Note: the PDK is modified. The flow below ran on ASAP7 with modified .lib files, in which the cells' delays, pin capacitances and power were randomly rescaled. The results are therefore not those of the original ASAP7. The other PDK files (.lef, .gds, wire RC) are unchanged.

===== src/rtl/lza_lod_correct_pkg.sv =====
// Shared constants and types for the LZA leading-one detect / correction stage.
package lza_pkg;

  localparam int W_DEF   = 56;
  localparam int SHW_DEF = 6;

  // Operating modes carried on cont; any other encoding is passed through as unsupported.
  localparam logic [2:0] MODE_DBL  = 3'b000;
  localparam logic [2:0] MODE_DUAL = 3'b001;
  localparam logic [2:0] MODE_EXT  = 3'b010;

  // Lane boundaries (bit indices into the W-wide vectors).
  localparam int HI_MSB      = 55;
  localparam int DBL_LSB     = 6;
  localparam int EXT_LSB     = 8;
  localparam int DUAL_HI_LSB = 32;
  localparam int DUAL_LO_MSB = 23;
  localparam int DUAL_LO_LSB = 0;

  // Per-lane result handed to the normalization shifter.
  typedef struct packed {
    logic [SHW_DEF-1:0] shamt;
    logic               corr;
    logic               zero;
  } lane_res_t;

  // Contiguous mask with ones from msb down to lsb inclusive.
  function automatic logic [W_DEF-1:0] range_mask(input int msb, input int lsb);
    logic [W_DEF-1:0] m;
    for (int i = 0; i < W_DEF; i++) begin
      m[i] = (i <= msb) && (i >= lsb);
    end
    return m;
  endfunction

endpackage


===== src/rtl/lza_lod_correct_if.sv =====
// Beat interface of the LZA stage: precoded input beat in, per-lane shift result out.
interface lza_lod_correct_if #(
  parameter int W   = 56,
  parameter int SHW = 6
);
  logic           in_valid;
  logic           in_ready;
  logic [2:0]     cont;
  logic [W-1:0]   F;
  logic [W-1:0]   GP_p;
  logic [W-1:0]   GP_n;
  logic [W-1:0]   GN_p;
  logic [W-1:0]   GN_n;
  logic           neg_h;
  logic           neg_l;
  logic           out_valid;
  logic           out_ready;
  logic [2:0]     out_cont;
  logic [SHW-1:0] shamt_h;
  logic [SHW-1:0] shamt_l;
  logic           corr_h;
  logic           corr_l;
  logic           zero_h;
  logic           zero_l;

  // Producer of input beats and consumer of results.
  modport master (
    output in_valid, cont, F, GP_p, GP_n, GN_p, GN_n, neg_h, neg_l, out_ready,
    input  in_ready, out_valid, out_cont, shamt_h, shamt_l, corr_h, corr_l, zero_h, zero_l
  );

  // The LZA stage itself.
  modport slave (
    input  in_valid, cont, F, GP_p, GP_n, GN_p, GN_n, neg_h, neg_l, out_ready,
    output in_ready, out_valid, out_cont, shamt_h, shamt_l, corr_h, corr_l, zero_h, zero_l
  );
endinterface


===== src/rtl/lza_lod_correct_lane.sv =====
// One lane of leading-one detection plus the one-bit correction scan.
// The lane MSB is bit LW-1; inputs are already masked to the lane.
module lza_lane_lod #(
  parameter int LW  = 56,
  parameter int SHW = 6
) (
  input  logic [LW-1:0]  f_i,
  input  logic [LW-1:0]  sel_p_i,
  input  logic [LW-1:0]  sel_n_i,
  output logic [SHW-1:0] shamt_o,
  output logic           corr_o,
  output logic           zero_o
);
  logic           has_f;
  logic           has_p;
  logic           hit_n;
  logic [SHW-1:0] q;
  logic [SHW-1:0] pp;

  // Highest set index of F and of the positive correction digits (later hits override).
  always_comb begin
    has_f = 1'b0;
    q     = '0;
    has_p = 1'b0;
    pp    = '0;
    for (int i = 0; i < LW; i++) begin
      if (f_i[i]) begin
        has_f = 1'b1;
        q     = SHW'(i);
      end
      if (sel_p_i[i]) begin
        has_p = 1'b1;
        pp    = SHW'(i);
      end
    end
  end

  // The highest nonzero digit strictly below p' decides: a negative digit means one short.
  always_comb begin
    hit_n = 1'b0;
    for (int j = 0; j < LW; j++) begin
      if (has_p && (j < int'(pp)) && (sel_p_i[j] || sel_n_i[j])) begin
        hit_n = sel_n_i[j];
      end
    end
  end

  assign shamt_o = has_f ? (SHW'(LW - 1) - q) : '0;
  assign corr_o  = has_f & hit_n;
  assign zero_o  = ~has_f;

endmodule


===== src/rtl/lza_lod_correct.sv =====
// Two-stage LZA leading-one detect with correction flag, feeding the normalization shifter.
// Stage 1 registers the lane-masked vectors; stage 2 registers per-lane shift results.
module lza_lod_correct
  import lza_pkg::*;
#(
  parameter int W   = W_DEF,
  parameter int SHW = SHW_DEF
) (
  input logic              clk,
  input logic              rst_n,
  lza_lod_correct_if.slave lza_if
);
  localparam int LO_W = DUAL_LO_MSB + 1;

  // Active-lane mask for a given mode; unsupported modes see no active bits.
  function automatic logic [W-1:0] lane_mask(input logic [2:0] c);
    logic [W-1:0] m;
    case (c)
      MODE_DBL:  m = range_mask(HI_MSB, DBL_LSB);
      MODE_DUAL: m = range_mask(HI_MSB, DUAL_HI_LSB) | range_mask(DUAL_LO_MSB, DUAL_LO_LSB);
      MODE_EXT:  m = range_mask(HI_MSB, EXT_LSB);
      default:   m = '0;
    endcase
    return m;
  endfunction

  logic s1_acc, s2_acc, ld_p1, ld_p2;
  logic vld_p1_d, vld_p1_q, vld_p2_d, vld_p2_q;

  logic [W-1:0] mask_p1;
  logic [W-1:0] f_p1_d, gpp_p1_d, gpn_p1_d, gnp_p1_d, gnn_p1_d;
  logic [W-1:0] f_p1_q, gpp_p1_q, gpn_p1_q, gnp_p1_q, gnn_p1_q;
  logic [2:0]   cont_p1_q;
  logic         neg_h_p1_q, neg_l_p1_q;

  logic [W-1:0]    hi_keep, hi_f, hi_sp, hi_sn;
  logic [LO_W-1:0] lo_f, lo_sp, lo_sn;
  logic [SHW-1:0]  hi_shamt, lo_shamt;
  logic            hi_corr, hi_zero, lo_corr, lo_zero;

  lane_res_t  hi_res_d, lo_res_d, hi_res_q, lo_res_q;
  logic [2:0] cont_p2_q;

  // Handshake: each stage accepts when empty or when the stage after it accepts.
  always_comb begin
    s2_acc   = ~vld_p2_q | lza_if.out_ready;
    s1_acc   = ~vld_p1_q | s2_acc;
    ld_p1    = s1_acc & lza_if.in_valid;
    ld_p2    = s2_acc & vld_p1_q;
    vld_p1_d = s1_acc ? lza_if.in_valid : vld_p1_q;
    vld_p2_d = s2_acc ? vld_p1_q : vld_p2_q;
  end

  assign lza_if.in_ready = s1_acc;

  // Valid bits; reset drops any beat in flight.
  always_ff @(posedge clk or negedge rst_n) begin
    if (!rst_n) begin
      vld_p1_q <= 1'b0;
      vld_p2_q <= 1'b0;
    end else begin
      vld_p1_q <= vld_p1_d;
      vld_p2_q <= vld_p2_d;
    end
  end

  // ---- stage 0 -> 1: mask vectors to the active lane(s) ----
  always_comb begin
    mask_p1  = lane_mask(lza_if.cont);
    f_p1_d   = lza_if.F    & mask_p1;
    gpp_p1_d = lza_if.GP_p & mask_p1;
    gpn_p1_d = lza_if.GP_n & mask_p1;
    gnp_p1_d = lza_if.GN_p & mask_p1;
    gnn_p1_d = lza_if.GN_n & mask_p1;
  end

  // Stage-1 data registers load only on an accepted beat.
  always_ff @(posedge clk) begin
    if (ld_p1) begin
      f_p1_q     <= f_p1_d;
      gpp_p1_q   <= gpp_p1_d;
      gpn_p1_q   <= gpn_p1_d;
      gnp_p1_q   <= gnp_p1_d;
      gnn_p1_q   <= gnn_p1_d;
      cont_p1_q  <= lza_if.cont;
      neg_h_p1_q <= lza_if.neg_h;
      neg_l_p1_q <= lza_if.neg_l;
    end
  end

  // ---- stage 1 -> 2: per-lane detection and mode muxing ----
  always_comb begin
    hi_keep = (cont_p1_q == MODE_DUAL) ? range_mask(HI_MSB, DUAL_HI_LSB) : '1;
    hi_f    = f_p1_q & hi_keep;
    hi_sp   = (neg_h_p1_q ? gnp_p1_q : gpp_p1_q) & hi_keep;
    hi_sn   = (neg_h_p1_q ? gnn_p1_q : gpn_p1_q) & hi_keep;
    lo_f    = f_p1_q[LO_W-1:0];
    lo_sp   = neg_l_p1_q ? gnp_p1_q[LO_W-1:0] : gpp_p1_q[LO_W-1:0];
    lo_sn   = neg_l_p1_q ? gnn_p1_q[LO_W-1:0] : gpn_p1_q[LO_W-1:0];
  end

  lza_lane_lod #(.LW(W), .SHW(SHW)) u_lane_hi (
    .f_i     (hi_f),
    .sel_p_i (hi_sp),
    .sel_n_i (hi_sn),
    .shamt_o (hi_shamt),
    .corr_o  (hi_corr),
    .zero_o  (hi_zero)
  );

  lza_lane_lod #(.LW(LO_W), .SHW(SHW)) u_lane_lo (
    .f_i     (lo_f),
    .sel_p_i (lo_sp),
    .sel_n_i (lo_sn),
    .shamt_o (lo_shamt),
    .corr_o  (lo_corr),
    .zero_o  (lo_zero)
  );

  // Select which lane results are live for the beat's mode; idle lanes report zero.
  always_comb begin
    hi_res_d = '{shamt: '0, corr: 1'b0, zero: 1'b1};
    lo_res_d = '{shamt: '0, corr: 1'b0, zero: 1'b1};
    case (cont_p1_q)
      MODE_DBL, MODE_EXT: begin
        hi_res_d = '{shamt: hi_shamt, corr: hi_corr, zero: hi_zero};
      end
      MODE_DUAL: begin
        hi_res_d = '{shamt: hi_shamt, corr: hi_corr, zero: hi_zero};
        lo_res_d = '{shamt: lo_shamt, corr: lo_corr, zero: lo_zero};
      end
      default: ;
    endcase
  end

  // Output registers: cleared by reset, held while the consumer stalls.
  always_ff @(posedge clk or negedge rst_n) begin
    if (!rst_n) begin
      hi_res_q  <= '0;
      lo_res_q  <= '0;
      cont_p2_q <= '0;
    end else if (ld_p2) begin
      hi_res_q  <= hi_res_d;
      lo_res_q  <= lo_res_d;
      cont_p2_q <= cont_p1_q;
    end
  end

  assign lza_if.out_valid = vld_p2_q;
  assign lza_if.out_cont  = cont_p2_q;
  assign lza_if.shamt_h   = hi_res_q.shamt;
  assign lza_if.corr_h    = hi_res_q.corr;
  assign lza_if.zero_h    = hi_res_q.zero;
  assign lza_if.shamt_l   = lo_res_q.shamt;
  assign lza_if.corr_l    = lo_res_q.corr;
  assign lza_if.zero_l    = lo_res_q.zero;

endmodule

===== src/flat_wrapper.sv =====
// flat-port wrapper written by rule: the top's interface ports become plain ports
module lza_lod_correct_flat import lza_pkg::*;
#(
  parameter int W   = W_DEF,
  parameter int SHW = SHW_DEF
)
  (clk, rst_n, lza_if_in_valid, lza_if_cont, lza_if_F, lza_if_GP_p, lza_if_GP_n, lza_if_GN_p, lza_if_GN_n, lza_if_neg_h, lza_if_neg_l, lza_if_out_ready, lza_if_in_ready, lza_if_out_valid, lza_if_out_cont, lza_if_shamt_h, lza_if_shamt_l, lza_if_corr_h, lza_if_corr_l, lza_if_zero_h, lza_if_zero_l);
  lza_lod_correct_if #(.W(W), .SHW(SHW)) lza_if_i ();
  input logic clk;
  input logic rst_n;
  input wire logic [$bits(lza_if_i.in_valid)-1:0] lza_if_in_valid;
  input wire logic [$bits(lza_if_i.cont)-1:0] lza_if_cont;
  input wire logic [$bits(lza_if_i.F)-1:0] lza_if_F;
  input wire logic [$bits(lza_if_i.GP_p)-1:0] lza_if_GP_p;
  input wire logic [$bits(lza_if_i.GP_n)-1:0] lza_if_GP_n;
  input wire logic [$bits(lza_if_i.GN_p)-1:0] lza_if_GN_p;
  input wire logic [$bits(lza_if_i.GN_n)-1:0] lza_if_GN_n;
  input wire logic [$bits(lza_if_i.neg_h)-1:0] lza_if_neg_h;
  input wire logic [$bits(lza_if_i.neg_l)-1:0] lza_if_neg_l;
  input wire logic [$bits(lza_if_i.out_ready)-1:0] lza_if_out_ready;
  output wire logic [$bits(lza_if_i.in_ready)-1:0] lza_if_in_ready;
  output wire logic [$bits(lza_if_i.out_valid)-1:0] lza_if_out_valid;
  output wire logic [$bits(lza_if_i.out_cont)-1:0] lza_if_out_cont;
  output wire logic [$bits(lza_if_i.shamt_h)-1:0] lza_if_shamt_h;
  output wire logic [$bits(lza_if_i.shamt_l)-1:0] lza_if_shamt_l;
  output wire logic [$bits(lza_if_i.corr_h)-1:0] lza_if_corr_h;
  output wire logic [$bits(lza_if_i.corr_l)-1:0] lza_if_corr_l;
  output wire logic [$bits(lza_if_i.zero_h)-1:0] lza_if_zero_h;
  output wire logic [$bits(lza_if_i.zero_l)-1:0] lza_if_zero_l;
  assign lza_if_i.in_valid = lza_if_in_valid;
  assign lza_if_i.cont = lza_if_cont;
  assign lza_if_i.F = lza_if_F;
  assign lza_if_i.GP_p = lza_if_GP_p;
  assign lza_if_i.GP_n = lza_if_GP_n;
  assign lza_if_i.GN_p = lza_if_GN_p;
  assign lza_if_i.GN_n = lza_if_GN_n;
  assign lza_if_i.neg_h = lza_if_neg_h;
  assign lza_if_i.neg_l = lza_if_neg_l;
  assign lza_if_i.out_ready = lza_if_out_ready;
  assign lza_if_in_ready = lza_if_i.in_ready;
  assign lza_if_out_valid = lza_if_i.out_valid;
  assign lza_if_out_cont = lza_if_i.out_cont;
  assign lza_if_shamt_h = lza_if_i.shamt_h;
  assign lza_if_shamt_l = lza_if_i.shamt_l;
  assign lza_if_corr_h = lza_if_i.corr_h;
  assign lza_if_corr_l = lza_if_i.corr_l;
  assign lza_if_zero_h = lza_if_i.zero_h;
  assign lza_if_zero_l = lza_if_i.zero_l;
  lza_lod_correct #(.W(W), .SHW(SHW)) u_core (.clk(clk), .rst_n(rst_n), .lza_if(lza_if_i));
endmodule

===== config.mk =====
export PLATFORM = asap7
export DESIGN_NAME = lza_lod_correct_flat
export DESIGN_NICKNAME = d
export VERILOG_FILES = /design/src/rtl/lza_lod_correct_pkg.sv /design/src/rtl/lza_lod_correct_if.sv /design/src/rtl/lza_lod_correct_lane.sv /design/src/rtl/lza_lod_correct.sv /design/src/flat_wrapper.sv
export SDC_FILE = /design/constraint.sdc
export NUM_CORES = 1
export LEC_CHECK = 0
export BC_NLDM_LIB_FILES = /design/modified/asap7sc7p5t_AO_RVT_FF_nldm_211120.lib /design/modified/asap7sc7p5t_INVBUF_RVT_FF_nldm_220122.lib /design/modified/asap7sc7p5t_OA_RVT_FF_nldm_211120.lib /design/modified/asap7sc7p5t_SIMPLE_RVT_FF_nldm_211120.lib /design/modified/asap7sc7p5t_SEQ_RVT_FF_nldm_220123.lib
export BUFFER_PORTS_ARGS = -buffer_cell BUFx2_ASAP7_75t_R
export CAP_MARGIN = 25
export CORE_MARGIN = 1
export CORE_UTILIZATION = 53
export CORNER = BC
export DETAILED_ROUTE_END_ITERATION = 8
export PLACE_DENSITY = 0.9
export SYNTH_ARGS = -nofsm -noshare
export SYNTH_HDL_FRONTEND = slang
export SYNTH_HIERARCHICAL = 1
export SYNTH_MINIMUM_KEEP_SIZE = 0
export SYNTH_SLANG_ARGS = --single-unit

===== constraint.sdc =====
# times in ps, capacitances in fF
create_clock -name clk -period 500 [get_ports clk]
set_clock_uncertainty 20 [all_clocks]
set_input_delay 50 -clock clk [delete_from_list [all_inputs] [get_ports clk]]
set_output_delay 50 -clock clk [all_outputs]
set_load 1 [all_outputs]

===== asap7_excerpts/config.mk =====
# From asap7/config.mk (excerpt)
# A value set with ?= is a default, which the design's own settings replace.
export DONT_USE_CELLS          = *x1p*_ASAP7* *xp*_ASAP7*
export DONT_USE_CELLS          += SDF* ICG*
export MIN_ROUTING_LAYER       ?= M2
export MIN_CLK_ROUTING_LAYER   ?= M4
export MAX_ROUTING_LAYER       ?= M7

===== asap7_excerpts/tech.lef =====
# From asap7/lef/asap7_tech_1x_201209.lef (excerpt)
LAYER M1
  TYPE ROUTING ;
  DIRECTION VERTICAL ;
  PITCH 0.036 ;
  WIDTH 0.018 ;
END M1
LAYER M2
  TYPE ROUTING ;
  DIRECTION HORIZONTAL ;
  WIDTH 0.018 ;
  PITCH 0.045 0.036 ;
END M2
LAYER M3
  TYPE ROUTING ;
  DIRECTION VERTICAL ;
  PITCH 0.036 ;
  WIDTH 0.018 ;
END M3
LAYER M4
  TYPE ROUTING ;
  DIRECTION HORIZONTAL ;
  PITCH 0.048 ;
  WIDTH 0.024 ;
END M4
LAYER M5
  TYPE ROUTING ;
  DIRECTION VERTICAL ;
  PITCH 0.048 ;
  WIDTH 0.024 ;
END M5
LAYER M6
  TYPE ROUTING ;
  DIRECTION HORIZONTAL ;
  PITCH 0.064 ;
  WIDTH 0.032 ;
END M6
LAYER M7
  TYPE ROUTING ;
  DIRECTION VERTICAL ;
  PITCH 0.064 ;
  WIDTH 0.032 ;
  TYPE ROUTING ;
  DIRECTION VERTICAL ;
END M7
# From asap7/lef/asap7sc7p5t_28_R_1x_220121a.lef (excerpt)
SITE asap7sc7p5t
  CLASS CORE ;
  SIZE 0.054 BY 0.270 ;
END asap7sc7p5t

===== asap7_excerpts/setRC.tcl =====
# From asap7/setRC.tcl (excerpt)
# Resistance in kohm and capacitance in fF, per um of wire. Final timing uses extracted values instead.
set_layer_rc -layer M2 -resistance 4.62311E-02 -capacitance 1.84542E-01
set_layer_rc -layer M3 -resistance 3.63251E-02 -capacitance 1.53955E-01
set_layer_rc -layer M4 -resistance 2.03083E-02 -capacitance 1.89434E-01
set_layer_rc -layer M5 -resistance 1.93005E-02 -capacitance 1.71593E-01
set_layer_rc -layer M6 -resistance 1.18619E-02 -capacitance 1.76146E-01
set_layer_rc -layer M7 -resistance 1.25311E-02 -capacitance 1.47030E-01
set_wire_rc -signal -resistance 3.23151E-02 -capacitance 1.73323E-01
set_wire_rc -clock -resistance 5.13971E-02 -capacitance 1.44549E-01

===== asap7_excerpts/modified/cells.lib =====
/* Modified .lib (not the original ASAP7 values) */
/* Excerpt of the modified library that the flow read. It holds, for a selection of cell families,
   the type with the most instances after synthesis of run 1. Some cells of the worst setup path
   after synthesis of run 1 are included. Some of that path's arcs have their delay table, with only
   the index points near the path's slews and loads. Where several tables fit an arc's edges, the
   slowest sets its delay; tables that set no delay on this path are left out. The other tables are
   samples, cut to their first index points. Units and nominal conditions, the same in each file,
   are given once. Everything else is left out. */
/* /design/modified/asap7sc7p5t_AO_RVT_FF_nldm_211120.lib (modified) */
library (asap7sc7p5t_AO_RVT_FF_nldm_211120) {
  delay_model : table_lookup;
  capacitive_load_unit (1,ff);
  leakage_power_unit : "1pW";
  time_unit : "1ps";
  voltage_unit : "1V";
  nom_voltage : 0.77;
  lu_table_template (delay_template_7x7_x1) {
    variable_1 : input_net_transition;
    variable_2 : total_output_net_capacitance;
  }
  power_lut_template (power_template_7x7_x1) {
    variable_1 : input_transition_time;
    variable_2 : total_output_net_capacitance;
  }
  cell (AO21x1_ASAP7_75t_R) {
    area : 0.08748;
    leakage_power () {
      value : 101.699;
    }
    pin (Y) {
      direction : output;
      function : "(A1 * A2) + (B)";
      max_capacitance : 46.08;
      internal_power () {
        related_pin : "B";
        when : "(!A1 * !A2)";
        rise_power (power_template_7x7_x1) {
          index_1 ("5, 10, 20");
          index_2 ("0.72, 1.44, 2.88");
          values ( \
            "0.0772291, 0.0808623, 0.0840131", \
            "0.0735208, 0.0765105, 0.0797717", \
            "0.0713496, 0.0740596, 0.0775037" \
          );
        }
      }
    }
    pin (A1) {
      direction : input;
      capacitance : 0.75021;
    }
    pin (A2) {
      direction : input;
      capacitance : 0.767349;
    }
    pin (B) {
      direction : input;
      capacitance : 0.7677;
    }
  }
  cell (AOI22x1_ASAP7_75t_R) {
    area : 0.1458;
    pin (Y) {
      direction : output;
      function : "(!A1 * !B1) + (!A1 * !B2) + (!A2 * !B1) + (!A2 * !B2)";
      max_capacitance : 46.08;
      timing () {
        related_pin : "B1";
        timing_sense : negative_unate;
        timing_type : combinational;
        when : "(!A1 * !A2 * B2)";
        cell_fall (delay_template_7x7_x1) {
          index_1 ("10, 20");
          index_2 ("0.72, 1.44");
          values ( \
            "8.21769, 9.72597", \
            "9.67761, 11.4038" \
          );
        }
      }
    }
    pin (A1) {
      direction : input;
      capacitance : 1.45068;
    }
    pin (A2) {
      direction : input;
      capacitance : 1.6153;
    }
    pin (B1) {
      direction : input;
      capacitance : 1.33486;
    }
    pin (B2) {
      direction : input;
      capacitance : 1.51076;
    }
  }
}
/* /design/modified/asap7sc7p5t_INVBUF_RVT_FF_nldm_220122.lib (modified) */
library (asap7sc7p5t_INVBUF_RVT_FF_nldm_211120) {
  lu_table_template (delay_template_7x7_x1) {
    variable_1 : input_net_transition;
    variable_2 : total_output_net_capacitance;
  }
  cell (BUFx2_ASAP7_75t_R) {
    area : 0.0729;
    leakage_power () {
      value : 180.915;
    }
    pin (Y) {
      direction : output;
      function : "A";
      max_capacitance : 92.16;
      timing () {
        related_pin : "A";
        timing_sense : positive_unate;
        timing_type : combinational;
        cell_fall (delay_template_7x7_x1) {
          index_1 ("10, 20");
          index_2 ("2.88, 5.76, 11.52");
          values ( \
            "13.4512, 16.4044, 21.8175", \
            "15.8959, 18.8513, 24.2315" \
          );
        }
      }
    }
    pin (A) {
      direction : input;
      capacitance : 0.802088;
    }
  }
  cell (INVx1_ASAP7_75t_R) {
    area : 0.04374;
    leakage_power () {
      value : 42.4011;
    }
    pin (Y) {
      direction : output;
      function : "!A";
      max_capacitance : 46.08;
      timing () {
        related_pin : "A";
        timing_sense : negative_unate;
        timing_type : combinational;
        cell_fall (delay_template_7x7_x1) {
          index_1 ("5, 10, 20");
          index_2 ("1.44, 2.88");
          values ( \
            "6.25121, 9.53476", \
            "7.77798, 11.1423", \
            "9.957, 14.0717" \
          );
        }
      }
    }
    pin (A) {
      direction : input;
      capacitance : 0.711065;
    }
  }
}
/* /design/modified/asap7sc7p5t_OA_RVT_FF_nldm_211120.lib (modified) */
library (asap7sc7p5t_OA_RVT_FF_nldm_211120) {
  lu_table_template (delay_template_7x7_x1) {
    variable_1 : input_net_transition;
    variable_2 : total_output_net_capacitance;
  }
  cell (OA211x2_ASAP7_75t_R) {
    area : 0.11664;
    pin (Y) {
      direction : output;
      function : "(A1 * B * C) + (A2 * B * C)";
      max_capacitance : 92.16;
      timing () {
        related_pin : "B";
        timing_sense : positive_unate;
        timing_type : combinational;
        when : "(A1 * A2 * C)";
        cell_fall (delay_template_7x7_x1) {
          index_1 ("5, 10, 20");
          index_2 ("1.44, 2.88, 5.76, 11.52");
          values ( \
            "20.9681, 23.3288, 27.0788, 33.3663", \
            "22.2667, 24.6247, 28.3832, 34.669", \
            "24.8314, 27.1928, 30.9528, 37.2824" \
          );
        }
      }
    }
    pin (A1) {
      direction : input;
      capacitance : 0.698104;
    }
    pin (A2) {
      direction : input;
      capacitance : 0.735841;
    }
    pin (B) {
      direction : input;
      capacitance : 0.563752;
    }
    pin (C) {
      direction : input;
      capacitance : 0.576967;
    }
  }
  cell (OA21x2_ASAP7_75t_R) {
    area : 0.10206;
    leakage_power () {
      value : 126.681;
    }
    pin (Y) {
      direction : output;
      function : "(A1 * B) + (A2 * B)";
      max_capacitance : 92.16;
    }
    pin (A1) {
      direction : input;
      capacitance : 0.797681;
    }
    pin (A2) {
      direction : input;
      capacitance : 0.836552;
    }
    pin (B) {
      direction : input;
      capacitance : 0.820854;
    }
  }
}
/* /design/modified/asap7sc7p5t_SIMPLE_RVT_FF_nldm_211120.lib (modified) */
library (asap7sc7p5t_SIMPLE_RVT_FF_nldm_250407) {
  lu_table_template (delay_template_7x7) {
    variable_1 : input_net_transition;
    variable_2 : total_output_net_capacitance;
  }
  power_lut_template (power_template_7x7) {
    variable_1 : input_transition_time;
    variable_2 : total_output_net_capacitance;
  }
  cell (AND3x1_ASAP7_75t_R) {
    area : 0.08748;
    cell_leakage_power : 133.478;
    leakage_power () {
      value : 133.478;
    }
    pin (Y) {
      direction : output;
      function : "(A * B * C)";
      max_capacitance : 46.08;
      timing () {
        related_pin : "A";
        timing_sense : positive_unate;
        timing_type : combinational;
        cell_fall (delay_template_7x7) {
          index_1 ("5, 10");
          index_2 ("0.72, 1.44");
          values ( \
            "6.36387, 7.55222", \
            "7.35797, 8.54589" \
          );
        }
      }
      internal_power () {
        related_pin : "C";
        rise_power (power_template_7x7) {
          index_1 ("5, 10, 20");
          index_2 ("0.72, 1.44, 2.88");
          values ( \
            "0.307806, 0.316165, 0.326252", \
            "0.29873, 0.306999, 0.317117", \
            "0.290309, 0.295718, 0.304732" \
          );
        }
      }
    }
    pin (A) {
      direction : input;
      capacitance : 0.764387;
    }
    pin (B) {
      direction : input;
      capacitance : 0.716563;
    }
    pin (C) {
      direction : input;
      capacitance : 0.755138;
    }
  }
  cell (MAJx2_ASAP7_75t_R) {
    area : 0.13122;
    cell_leakage_power : 255.499;
    leakage_power () {
      value : 255.499;
    }
    pin (Y) {
      direction : output;
      function : "(A * B) + (A * C) + (B * C)";
      max_capacitance : 92.16;
      timing () {
        related_pin : "A";
        timing_sense : positive_unate;
        timing_type : combinational;
        cell_rise (delay_template_7x7) {
          index_1 ("5, 10");
          index_2 ("1.44, 2.88");
          values ( \
            "14.4014, 16.6295", \
            "15.653, 17.8777" \
          );
        }
      }
    }
    pin (A) {
      direction : input;
      capacitance : 0.699694;
    }
    pin (B) {
      direction : input;
      capacitance : 1.32574;
    }
    pin (C) {
      direction : input;
      capacitance : 1.14168;
    }
  }
  cell (NAND2x1_ASAP7_75t_R) {
    area : 0.08748;
    cell_leakage_power : 127.79;
    leakage_power () {
      value : 127.79;
    }
    pin (Y) {
      direction : output;
      function : "(!A) + (!B)";
      max_capacitance : 46.08;
      timing () {
        related_pin : "A";
        timing_sense : negative_unate;
        timing_type : combinational;
        cell_rise (delay_template_7x7) {
          index_1 ("5, 10, 20");
          index_2 ("0.72, 1.44");
          values ( \
            "5.89375, 7.41547", \
            "7.13942, 8.67023", \
            "9.34367, 11.1651" \
          );
        }
      }
    }
    pin (A) {
      direction : input;
      capacitance : 1.26241;
    }
    pin (B) {
      direction : input;
      capacitance : 1.26424;
    }
  }
  cell (NOR2x1_ASAP7_75t_R) {
    area : 0.08748;
    cell_leakage_power : 54.5888;
    leakage_power () {
      value : 54.5888;
    }
    pin (Y) {
      direction : output;
      function : "(!A * !B)";
      max_capacitance : 46.08;
      timing () {
        related_pin : "A";
        timing_sense : negative_unate;
        timing_type : combinational;
        cell_rise (delay_template_7x7) {
          index_1 ("5, 10, 20");
          index_2 ("0.72, 1.44");
          values ( \
            "6.6585, 8.51233", \
            "7.85451, 9.76751", \
            "9.39535, 11.6762" \
          );
        }
      }
    }
    pin (A) {
      direction : input;
      capacitance : 1.18749;
    }
    pin (B) {
      direction : input;
      capacitance : 1.20357;
    }
  }
  cell (OR3x1_ASAP7_75t_R) {
    area : 0.08748;
    cell_leakage_power : 123.771;
    leakage_power () {
      value : 123.771;
    }
    pin (Y) {
      direction : output;
      function : "(A) + (B) + (C)";
      max_capacitance : 46.08;
    }
    pin (A) {
      direction : input;
      capacitance : 0.634084;
    }
    pin (B) {
      direction : input;
      capacitance : 0.594791;
    }
    pin (C) {
      direction : input;
      capacitance : 0.62688;
    }
  }
  cell (OR4x1_ASAP7_75t_R) {
    area : 0.10206;
    pin (Y) {
      direction : output;
      function : "(A) + (B) + (C) + (D)";
      max_capacitance : 46.08;
      timing () {
        related_pin : "C";
        timing_sense : positive_unate;
        timing_type : combinational;
        cell_fall (delay_template_7x7) {
          index_1 ("10, 20");
          index_2 ("1.44, 2.88, 5.76");
          values ( \
            "16.6886, 19.4203, 24.0151", \
            "17.7114, 20.4432, 25.0397" \
          );
        }
      }
    }
    pin (A) {
      direction : input;
      capacitance : 0.637222;
    }
    pin (B) {
      direction : input;
      capacitance : 0.595236;
    }
    pin (C) {
      direction : input;
      capacitance : 0.593964;
    }
    pin (D) {
      direction : input;
      capacitance : 0.61153;
    }
  }
  cell (TIEHIx1_ASAP7_75t_R) {
    area : 0.04374;
    cell_leakage_power : 1.20214;
    leakage_power () {
      value : 1.20214;
    }
    pin (H) {
      direction : output;
      function : "1";
    }
  }
}
/* /design/modified/asap7sc7p5t_SEQ_RVT_FF_nldm_220123.lib (modified) */
library (asap7sc7p5t_SEQ_RVT_FF_nldm_220123) {
  lu_table_template (delay_template_7x7) {
    variable_1 : input_net_transition;
    variable_2 : total_output_net_capacitance;
  }
  power_lut_template (passive_power_template_7x1) {
    variable_1 : input_transition_time;
  }
  cell (DFFHQNx1_ASAP7_75t_R) {
    area : 0.2916;
    leakage_power () {
      value : 149.191;
    }
    pin (QN) {
      direction : output;
      function : "IQN";
      max_capacitance : 46.08;
      timing () {
        related_pin : "CLK";
        timing_sense : non_unate;
        timing_type : rising_edge;
        cell_rise (delay_template_7x7) {
          index_1 ("5, 10");
          index_2 ("1.44, 2.88, 5.76");
          values ( \
            "22.9934, 26.3704, 32.0227", \
            "23.944, 27.3248, 32.9898" \
          );
        }
      }
    }
    pin (CLK) {
      direction : input;
      capacitance : 0.579431;
      internal_power () {
        when : "(!D * !QN)";
        fall_power (passive_power_template_7x1) {
          index_1 ("5, 10, 20");
          values ( \
            "0.445262, 0.441668, 0.438469" \
          );
        }
      }
    }
    pin (D) {
      direction : input;
      capacitance : 0.689698;
    }
    ff (IQN,IQNN) {
      clocked_on : "CLK";
      next_state : "!D";
    }
  }
}

The following results are with the modified .lib, not the original.
Use of the excerpt's cells after synthesis of run 1
- instances and area (cell ; number ; total area (um^2)):
    INVx1 ; 435 ; 19.027
    DFFHQNx1 ; 285 ; 83.106
    AO21x1 ; 283 ; 24.757
    AND3x1 ; 275 ; 24.057
    NAND2x1 ; 193 ; 16.884
    OA21x2 ; 124 ; 12.655
    BUFx2 ; 100 ; 7.290
    OA211x2 ; 91 ; 10.614
    NOR2x1 ; 55 ; 4.811
    OR3x1 ; 54 ; 4.724
    OR4x1 ; 46 ; 4.695
    AOI22x1 ; 5 ; 0.729
    MAJx2 ; 3 ; 0.394
    TIEHIx1 ; 1 ; 0.044
    other types (35) ; 453 ; 57.256
    all cells ; 2403 ; 271.042

Cell delays on the worst setup path before layout of run 1
OpenSTA, ideal clock, no wires.
- path type: register to register
- launch clock arrival: 0.0 ps
- arc by arc (cell ; timing arc ; edge in and out ; input transition (ps) ; load capacitance (fF) ; cell delay (ps)):
    DFFHQNx1 ; CLK -> QN ; rise -> rise ; 0.0 ; 2.16 ; 23.7
    INVx1 ; A -> Y ; rise -> fall ; 13.4 ; 1.96 ; 9.8
    OR3x1 ; C -> Y ; fall -> fall ; 12.5 ; 4.81 ; 19.0
    BUFx2 ; A -> Y ; fall -> fall ; 16.2 ; 6.54 ; 18.7
    BUFx2 ; A -> Y ; fall -> fall ; 15.0 ; 5.55 ; 17.4
    OA211x2 ; B -> Y ; fall -> fall ; 13.2 ; 5.34 ; 28.6
    OR4x1 ; C -> Y ; fall -> fall ; 17.0 ; 1.82 ; 18.1
    AO31x2 ; B -> Y ; fall -> fall ; 9.0 ; 0.77 ; 14.6
    AO21x1 ; A2 -> Y ; fall -> fall ; 5.3 ; 0.74 ; 13.7
    AO21x1 ; A1 -> Y ; fall -> fall ; 7.3 ; 0.77 ; 15.1
    AO21x1 ; A2 -> Y ; fall -> fall ; 7.4 ; 0.77 ; 14.3
    AO21x2 ; A2 -> Y ; fall -> fall ; 7.4 ; 6.55 ; 24.9
    [10 not listed] ; - ; - ; - ; - ; -
    OR3x1 ; A -> Y ; rise -> rise ; 5.2 ; 0.75 ; 5.9
    AO21x1 ; A1 -> Y ; rise -> rise ; 4.1 ; 1.33 ; 14.1
    AOI22x1 ; B1 -> Y ; rise -> fall ; 11.2 ; 0.77 ; 8.5
    AO21x1 ; B -> Y ; fall -> fall ; 12.0 ; 0.77 ; 16.7
    AO21x1 ; A2 -> Y ; fall -> fall ; 8.1 ; 0.67 ; 14.2
    AO32x1 ; A1 -> Y ; fall -> fall ; 7.0 ; 0.76 ; 19.6
    AND3x1 ; A -> Y ; fall -> fall ; 9.0 ; 0.63 ; 7.0
    OR3x1 ; A -> Y ; fall -> fall ; 3.6 ; 0.67 ; 10.1
    AO32x1 ; A1 -> Y ; fall -> fall ; 4.8 ; 0.77 ; 19.2
    AO21x1 ; A2 -> Y ; fall -> fall ; 9.0 ; 0.56 ; 14.1
    OA211x2 ; B -> Y ; fall -> fall ; 6.4 ; 0.56 ; 19.9
    AO22x1 ; B2 -> Y ; fall -> fall ; 7.4 ; 0.69 ; 17.7
- arrival: 539.7 ps
- required time: 476.5 ps
- setup slack: -63.2 ps

The following results are with the modified .lib, not the original.
==> flow_summary.json, run 1 <==
{
  "timing.fmax_ghz": 1.76,
  "worst_pin_slew_ps": 237,
  "cts_made_buffers": 14,
  "setup_ws_ps": -68.8,
  "grt_max_degree": 69,
  "fin_nets": 3307,
  "violations": "negative setup slack",
  "rows": 83,
  "worstPathRequired_ps": 529,
  "wl_mm": 7.11,
  "register_area_um2": 89.9,
  "firstDrtPassIters": 5,
  "stdcell_count": 3192,
  "grt_pass1_wl_mm": 10.8,
  "wl_per_cell_um": 2.23,
  "clk_latency_ps": 58,
  "h-tree-depth": 1,
  "via_per_inst": 7.51,
  "path_common_cell": "AO21x1",
  "power_leakage_nw": 321,
  "maxCapViolations": 0,
  "drc": 0,
  "status": "finished with violations",
  "final_cell_area_um2": 325,
  "dpl.hpwl_mm": 5.19,
  "fin_crit_ps": 569,
  "relSlewSlack": 0.260,
  "io_pins": 310,
  "synth_area_um2": 268,
  "port_buffers": 305,
  "grt.overflow.total": 0,
  "post-place-ws_ps": -63.3,
  "drive_above_1_share": 0.407,
  "syn_inst": 2379,
  "antenna_cells": 0,
  "yosysWarningCount": 35,
  "grt_setup_unrepaired": "true",
  "crit_path_top_delay_cell": "DFFHQNx3",
  "post_synth.cell_area_avg_um2": 0.113,
  "core_area_um2": 503,
  "clockBufferDepth": 3,
  "drt_iter0_markers": 619,
  "cts_tree": "built",
  "die_h_um": 24.5,
  "fillers": 2324,
  "critPathCaptureType": "register",
  "multi_input_area_um2": 145,
  "slew_viol_final": 0,
  "grt_pass1_vias": 21900,
  "worstSetupPathType": "register to register",
  "arrival_ps": 598,
  "peakVddDrop_uv": 3230,
  "syn2layout_area_growth_pct": 21.3,
  "final-setup-viol-count": 2,
  "placed_area_um2": 297,
  "powerDensity_nw_per_um2": 7380,
  "timing.hold.ws_ps": 0.504,
  "dieArea_um2": 600,
  "hold_violations": 0,
  "cp_max_fo": 12,
  "globalplace.congestion": 0.652,
  "route.vias.total": 24000,
  "max_stage_delay_ps": 38,
  "ant_nets": 0,
  "grt_use_total": 0.137,
  "dp_cells": 2874,
  "cts-root-buf": "BUFx8",
  "worstSetupStartpointType": "register",
  "initial_utilization": 0.533,
  "die_x_um": 24.5,
  "clk_pin_slew_ps": 16,
  "period_share": 1.14,
  "hp-class": "input port to register",
  "cts_sinks": 302,
  "total_power_mw": 2.40
}
[power breakdown]
group	switching [mW]	total, mW	internal [mW]
registers	0.0619	0.687	0.625
clock network	0.353	0.517	0.163
logic	0.719	1.20	0.477
[state kept, by name, summed over array words and instances (netlist names), 3 cells and up]
signal	cells
u_core/lza_if.shamt_h	6
u_core/lza_if.out_cont	3
u_core/gnn_p1_q	55
u_core/cont_p1_q	3
u_core/f_p1_q	56
u_core/lza_if.shamt_l	6
u_core/gpn_p1_q	55
u_core/gnp_p1_q	55
u_core/gpp_p1_q	55
[area by class of cell]
cell class	count	share of cell area
Clock buffer	18	0.0163
Clock inverter	6	0.00148
Inverter	431	0.0580
Multi-Input combinational cell	1488	0.447
Sequential cell	302	0.277
Tap cell	166	0.0149
Tie cell	22	0.00296
Timing Repair Buffer	759	0.183
[path summary, 6_finish.rpt]
kind / slack [ps] / endpoint / from / depth (start not counted)
max: -69 / u_core/lza_if.corr_h / u_core/neg_h_p1_q / 33
min: 0.5 / u_core/f_p1_q[33] / lza_if_F[33] / 4
max reg2reg: -69 / u_core/lza_if.corr_h / u_core/neg_h_p1_q / 33
min reg2reg: 8 / u_core/lza_if.zero_h / u_core/lza_if.zero_h / 1
max in group asynchronous: 437 / u_core/lza_if.out_valid / rst_n / 3
min in group asynchronous: 6 / u_core/lza_if.shamt_h[3] / rst_n / 3
[critical path, delay by kind of cell, from the launching register on]
| kind | cells | cell delay (ps) |
|---|---|---|
| DFF | 1 | 38 |
| and+or+nand+nor | 9 | 86 |
| buffers and inverters | 3 | 45 |
| AOI/OAI and AO/OA | 21 | 363 |
[cell usage in the layout (no fill, tap or decap), drive strengths merged, types with 21 or more instances in the layout]
cell type  instances
TIEHI             21
NAND2            190
OR3               59
OA21             121
AO21             396
INV              437
OR4               48
AND2              52
OR2               34
NOR2              56
AND4              42
AO22              22
DFFHQN           281
BUF              777
AND3             273
DFFASRHQN         21
OA211             90
[per-stage QoR]
step                       util  setup TNS [ps]
after floorplan               -           -69.3
after global placement    0.590           -97.5
after detailed placement  0.590            -113
after CTS                 0.644           -91.0
after global routing      0.646            -128
final                     0.646            -106
[per-layer routing]
layer  routed length, um  GRT usage  part of all wire
M2                  2410      0.300              0.34
M3                  3540      0.294              0.50
M4                   794     0.0322              0.11
M5                   356     0.0401             0.050
M6                     3          0           0.00042
M7                     0          0                 0
[repair_timing]
| action | CTS | global route |
|---|---|---|
| endpoints found under the setup margin | 2 | 2 |
| hold buffers | 286 | 2 |
| gates resized for setup | 7 | 1 |
| cloned | 1 | 0 |
| pin swaps | 3 | 2 |
| hold endpoints to repair | 302 | 2 |
| setup buffers | 2 | 1 |
No activity file was read; power rests on OpenSTA's default activity.
==> inputs of run 2 (changes only) <==
--- a/config.mk
+++ b/config.mk
@@ -13,3 +13,5 @@
 export CORNER = BC
+export CTS_BUF_LIST = BUFx8_ASAP7_75t_R BUFx16f_ASAP7_75t_R
 export DETAILED_ROUTE_END_ITERATION = 8
+export MAX_ROUTING_LAYER = M5
 export PLACE_DENSITY = 0.9
==> constraint.sdc (replaced) <==
# times in ps, capacitances in fF
create_clock -name clk -period 500 [get_ports clk]
set_clock_uncertainty 20 [all_clocks]
set_input_delay 75 -clock clk [delete_from_list [all_inputs] [get_ports clk]]
set_output_delay 75 -clock clk [all_outputs]
set_load 1 [all_outputs]
The following results are with the modified .lib, not the original.
==> flow_summary.json, run 2 (synthesis gave the netlist of run 1 again) <==
{
  "h-tree-depth": 1,
  "core_area_um2": 503,
  "cp_max_fo": 8,
  "clk_pin_slew_ps": 15,
  "drive_above_1_share": 0.346,
  "post-place-ws_ps": -68.1,
  "worst_pin_slew_ps": 182,
  "initial_utilization": 0.533,
  "cpLargestDelayFamily": "compound AO/OA/AOI/OAI gates",
  "status": "finished with violations",
  "clk_latency_ps": 58,
  "path_common_cell": "AO21x1",
  "firstDrtPassIters": 4,
  "grt_pass1_wl_mm": 9.97,
  "syn2layout_area_growth_pct": 13.6,
  "crit_path_top_delay_cell": "DFFHQNx3",
  "relSlewSlack": 0.432,
  "grt_use_total": 0.166,
  "port_buffers": 305,
  "timing.fmax_ghz": 1.74,
  "powerDensity_nw_per_um2": 7680,
  "worst-path-buf-inv": 3,
  "arrival_ps": 604,
  "die_h_um": 24.5,
  "stdcell_count": 2906,
  "regMostFlops": "u_core/f_p1_q",
  "fin_crit_ps": 576,
  "largest_reg_flops": 56,
  "violations": "negative setup slack",
  "cts_sinks": 302,
  "via_per_inst": 7.57,
  "slew_viol_final": 0,
  "wl_m4_um": 681,
  "wl_per_cell_um": 2.27,
  "hold_violations": 0,
  "cts_made_buffers": 14,
  "timing.hold.ws_ps": 6.90,
  "die_x_um": 24.5,
  "final-setup-viol-count": 2,
  "grt.overflow.total": 0,
  "io_pins": 310,
  "hold_buffers": 0,
  "power_leakage_nw": 294,
  "dp_cells": 2871,
  "setup_ws_ps": -76.1,
  "cts-root-buf": "BUFx8",
  "drc": 0,
  "clockBufferDepth": 3,
  "fin_nets": 3021,
  "final_common_cell": "INVx1",
  "worstSetupStartpointType": "register",
  "maxCapViolations": 0,
  "globalplace.congestion": 0.728,
  "peakVddDrop_uv": 3220,
  "grt_pass1_vias": 20200,
  "max_stage_delay_ps": 39,
  "worstPathRequired_ps": 528,
  "cts_tree": "built",
  "grt_max_degree": 73,
  "drt_iter0_markers": 618,
  "hp-class": "register to register",
  "fillers": 2453,
  "worstSetupPathType": "register to register",
  "wl_mm": 6.59,
  "period_share": 1.15,
  "route.vias.total": 22000,
  "m2_length_mm": 2.33,
  "final_cell_mix": "INVx1, BUFx2, DFFHQNx1, AO21x1, AND3x1",
  "rows": 83,
  "wl_m3_mm": 3.22,
  "critPathCaptureType": "register",
  "dieArea_um2": 600,
  "antenna_cells": 0,
  "total_power_mw": 2.34,
  "dpl.hpwl_mm": 5.18,
  "ant_nets": 0,
  "grt_setup_unrepaired": "true"
}
[run 2: layout make-up]
type                    count  area [um^2]  share of cell area
flip-flops and latches    302         89.9               0.295
clock inverters             8         1.11             0.00364
well taps                 166         4.84              0.0159
repair buffers            473         38.8               0.127
inverters                 431         18.9              0.0620
tie cells                  22        0.962             0.00316
multi-input cells        1488          146               0.478
clock buffers              16         4.55              0.0149
[run 2: timing repair]
action	CTS	global route
pin swaps	12	0
setup endpoints to repair	2	2
resized for setup	11	0
cloned	2	0
setup buffers	7	1
endpoints found under the hold margin	0	0
[run 2: final timing paths]
kind / slack (ps) / depth (start not counted) / end / from
min: 7 / 1 / u_core/lza_if.zero_h / u_core/lza_if.zero_h
min reg2reg: 7 / 1 / u_core/lza_if.zero_h / u_core/lza_if.zero_h
max in group asynchronous: 431 / 1 / u_core/lza_if.corr_h / rst_n
max: -76 / 33 / u_core/lza_if.corr_h / u_core/neg_h_p1_q
min in group asynchronous: 13 / 1 / u_core/lza_if.shamt_h[3] / rst_n
max reg2reg: -76 / 33 / u_core/lza_if.corr_h / u_core/neg_h_p1_q
[run 2: power by group]
| group | internal (mW) | total, mW | switching (mW) |
|---|---|---|---|
| clock network | 0.142 | 0.497 | 0.355 |
| registers | 0.625 | 0.686 | 0.0612 |
| logic | 0.459 | 1.16 | 0.698 |
| total | 1.23 | 2.34 | 1.11 |
[run 2: stage by stage]
stage	TNS, ps	cell area [um^2]	utilization
final	-114	305	0.605
after global routing	-132	305	0.605
after CTS	-101	304	0.604
after detailed placement	-110	297	0.591
after global placement	-102	297	0.590
after floorplan	-69.3	269	-
[run 2: per-layer routing]
metal	vias up	share of wire	track usage
M6	0	0	-
M1	8696	-	-
M5	0	0.053	0.0369
M4	249	0.10	0.0327
M7	-	0	-
M2	11500	0.35	0.283
M3	1524	0.49	0.266
==> inputs of run 3 (changes only) <==
- CORE_UTILIZATION: 53 -> 50
- PLACE_DENSITY: 0.9 -> 0.86
The following results are with the modified .lib, not the original.
==> flow_summary.json, run 3 (synthesis gave the netlist of run 1 again) <==
{
  "dpl.hpwl_mm": 5.14,
  "path_depth": 32,
  "route.vias.total": 21800,
  "critical_path.endpoint": "u_core/lza_if.corr_h",
  "power_leakage_nw": 293,
  "grt_pass1_vias": 20100,
  "worst-path-buf-inv": 4,
  "stdcell_count": 2907,
  "arrival_ps": 595,
  "cts_made_buffers": 14,
  "drt_iter0_markers": 558,
  "m3_usage": 0.247,
  "startpoint": "u_core/neg_h_p1_q",
  "rr_startpoint": "u_core/neg_h_p1_q",
  "grt-busiest-layer": "M2",
  "period_share": 1.14,
  "switchingPower_mw": 1.11,
  "status": "finished with violations",
  "total_power_mw": 2.33,
  "hp-start": "u_core/lza_if.zero_h",
  "grt_setup_unrepaired": "true",
  "globalplace.congestion": 0.670,
  "ant_nets": 0,
  "final-setup-viol-count": 2,
  "maxCapViolations": 0,
  "hold_violations": 0,
  "post-route-util": 0.573,
  "clockBufferDepth": 3,
  "antenna_cells": 0,
  "timing.hold.ws_ps": 7.29,
  "path_common_cell": "AO21x1",
  "timing.fmax_ghz": 1.76,
  "power_frac_clock": 0.214,
  "dieArea_um2": 633,
  "firstDrtPassIters": 4,
  "worstSetupPathType": "register to register",
  "worstPathRequired_ps": 526,
  "dp_cells": 2871,
  "port_buffers": 305,
  "grt.overflow.total": 0,
  "violations": "negative setup slack",
  "internal-power_mw": 1.22,
  "max_stage_delay_ps": 38,
  "die_x_um": 25.2,
  "die_h_um": 25.2,
  "post-place-ws_ps": -66.9,
  "m4_usage": 0.0268,
  "drive_above_1_share": 0.345,
  "h-tree-depth": 1,
  "reg2regPathDepth": 32,
  "combPwrFrac": 0.493,
  "initial_utilization": 0.506,
  "critPathCaptureType": "register",
  "setup_ws_ps": -69.1,
  "slew_viol_final": 0,
  "syn2layout_area_growth_pct": 13.3,
  "relSlewSlack": 0.410,
  "clk_pin_slew_ps": 16,
  "grt_max_degree": 76,
  "worst_pin_slew_ps": 189,
  "r2r_end": "u_core/lza_if.corr_h",
  "placed_area_um2": 297,
  "pwr-share-seq": 0.293,
  "cts-root-buf": "BUFx8",
  "crit_path_top_delay_cell": "DFFHQNx3",
  "grt_pass1_wl_mm": 10.1,
  "use_m2": 0.272,
  "cpLargestDelayFamily": "compound AO/OA/AOI/OAI gates",
  "hold_buffers": 0,
  "io_pins": 310,
  "fin_crit_ps": 569,
  "final_cell_mix": "INVx1, BUFx2, DFFHQNx1, AO21x1, AND3x1",
  "regMostFlops": "u_core/f_p1_q",
  "rows": 85,
  "via_per_inst": 7.51,
  "cts_sinks": 302,
  "final_common_cell": "INVx1",
  "powerDensity_nw_per_um2": 7670,
  "grt_use_total": 0.156,
  "reg2reg_slack_ps": -69,
  "wl_per_cell_um": 2.25,
  "swShare": 0.476,
  "worstSetupStartpointType": "register",
  "fin_setup_tns_ps": -99.4,
  "wl_mm": 6.55,
  "final_cell_area_um2": 304,
  "fin_nets": 3018,
  "hp-class": "register to register",
  "cts_tree": "built",
  "largest_reg_flops": 56,
  "peakVddDrop_uv": 3300,
  "cp_max_fo": 24,
  "drc": 0,
  "core_area_um2": 530,
  "clk_latency_ps": 56
}
## run 3: cell types whose count changed in the layout (fill, tap and decap cells not counted), sizes merged
cell	delta
BUF	-3
## run 3: worst min path at each step
stage / endpoint / slack, ps / cells past startpoint
after floorplan: u_core/lza_if.zero_h / 6 / 1
after global placement: u_core/lza_if.zero_h / 7 / 1
after detailed placement: u_core/lza_if.zero_l / 7 / 1
after CTS: u_core/lza_if.zero_l / 7 / 1
after global routing: u_core/lza_if.zero_l / 8 / 1
final: u_core/lza_if.zero_h / 7 / 1
## run 3: worst reg2reg max path, delay by kind of cell (launching register included)
kind,cells,stage delay (ps)
AND/OR/NAND/NOR,9,108
AO/OA/AOI/OAI,19,344
buffers and inverters,4,50
flip-flops,1,38
## run 3: power groups by stage
stage / Combinational, mW / Sequential [mW] / Clock [mW]
final: 1.15 / 0.684 / 0.499
after global routing: 1.20 / 0.687 / 0.525
after floorplan: 0.948 / 0.688 / 0
after detailed placement: 1.13 / 0.701 / 0
after CTS: 1.14 / 0.685 / 0.502
after global placement: 1.11 / 0.699 / 0
## run 3: layout make-up
cell class | count | area [um^2]
timing repair buffer | 470 | 37.9
tap | 170 | 4.96
fill | 2685 | 227
multi-input combinational | 1488 | 145
inverter | 431 | 18.9
clock buffer | 16 | 4.55
tie | 22 | 0.962
clock inverter | 8 | 1.15
sequential | 302 | 89.9
## run 3: routing by layer
metal | routed length, um | part of all wire | vias up
M1 | - | - | 8690
M2 | 2390 | 0.36 | 11500
M3 | 3190 | 0.49 | 1446
M4 | 676 | 0.10 | 228
M5 | 298 | 0.046 | 0
M6 | 0 | 0 | 0
M7 | 0 | 0 | -
## run 3: what timing repair did
action | in CTS | in global routing
endpoints found under the setup margin | 2 | 2
gates resized for setup | 6 | 2
cloned | 2 | 0
pin swaps | 7 | 6
setup buffers | 5 | 5
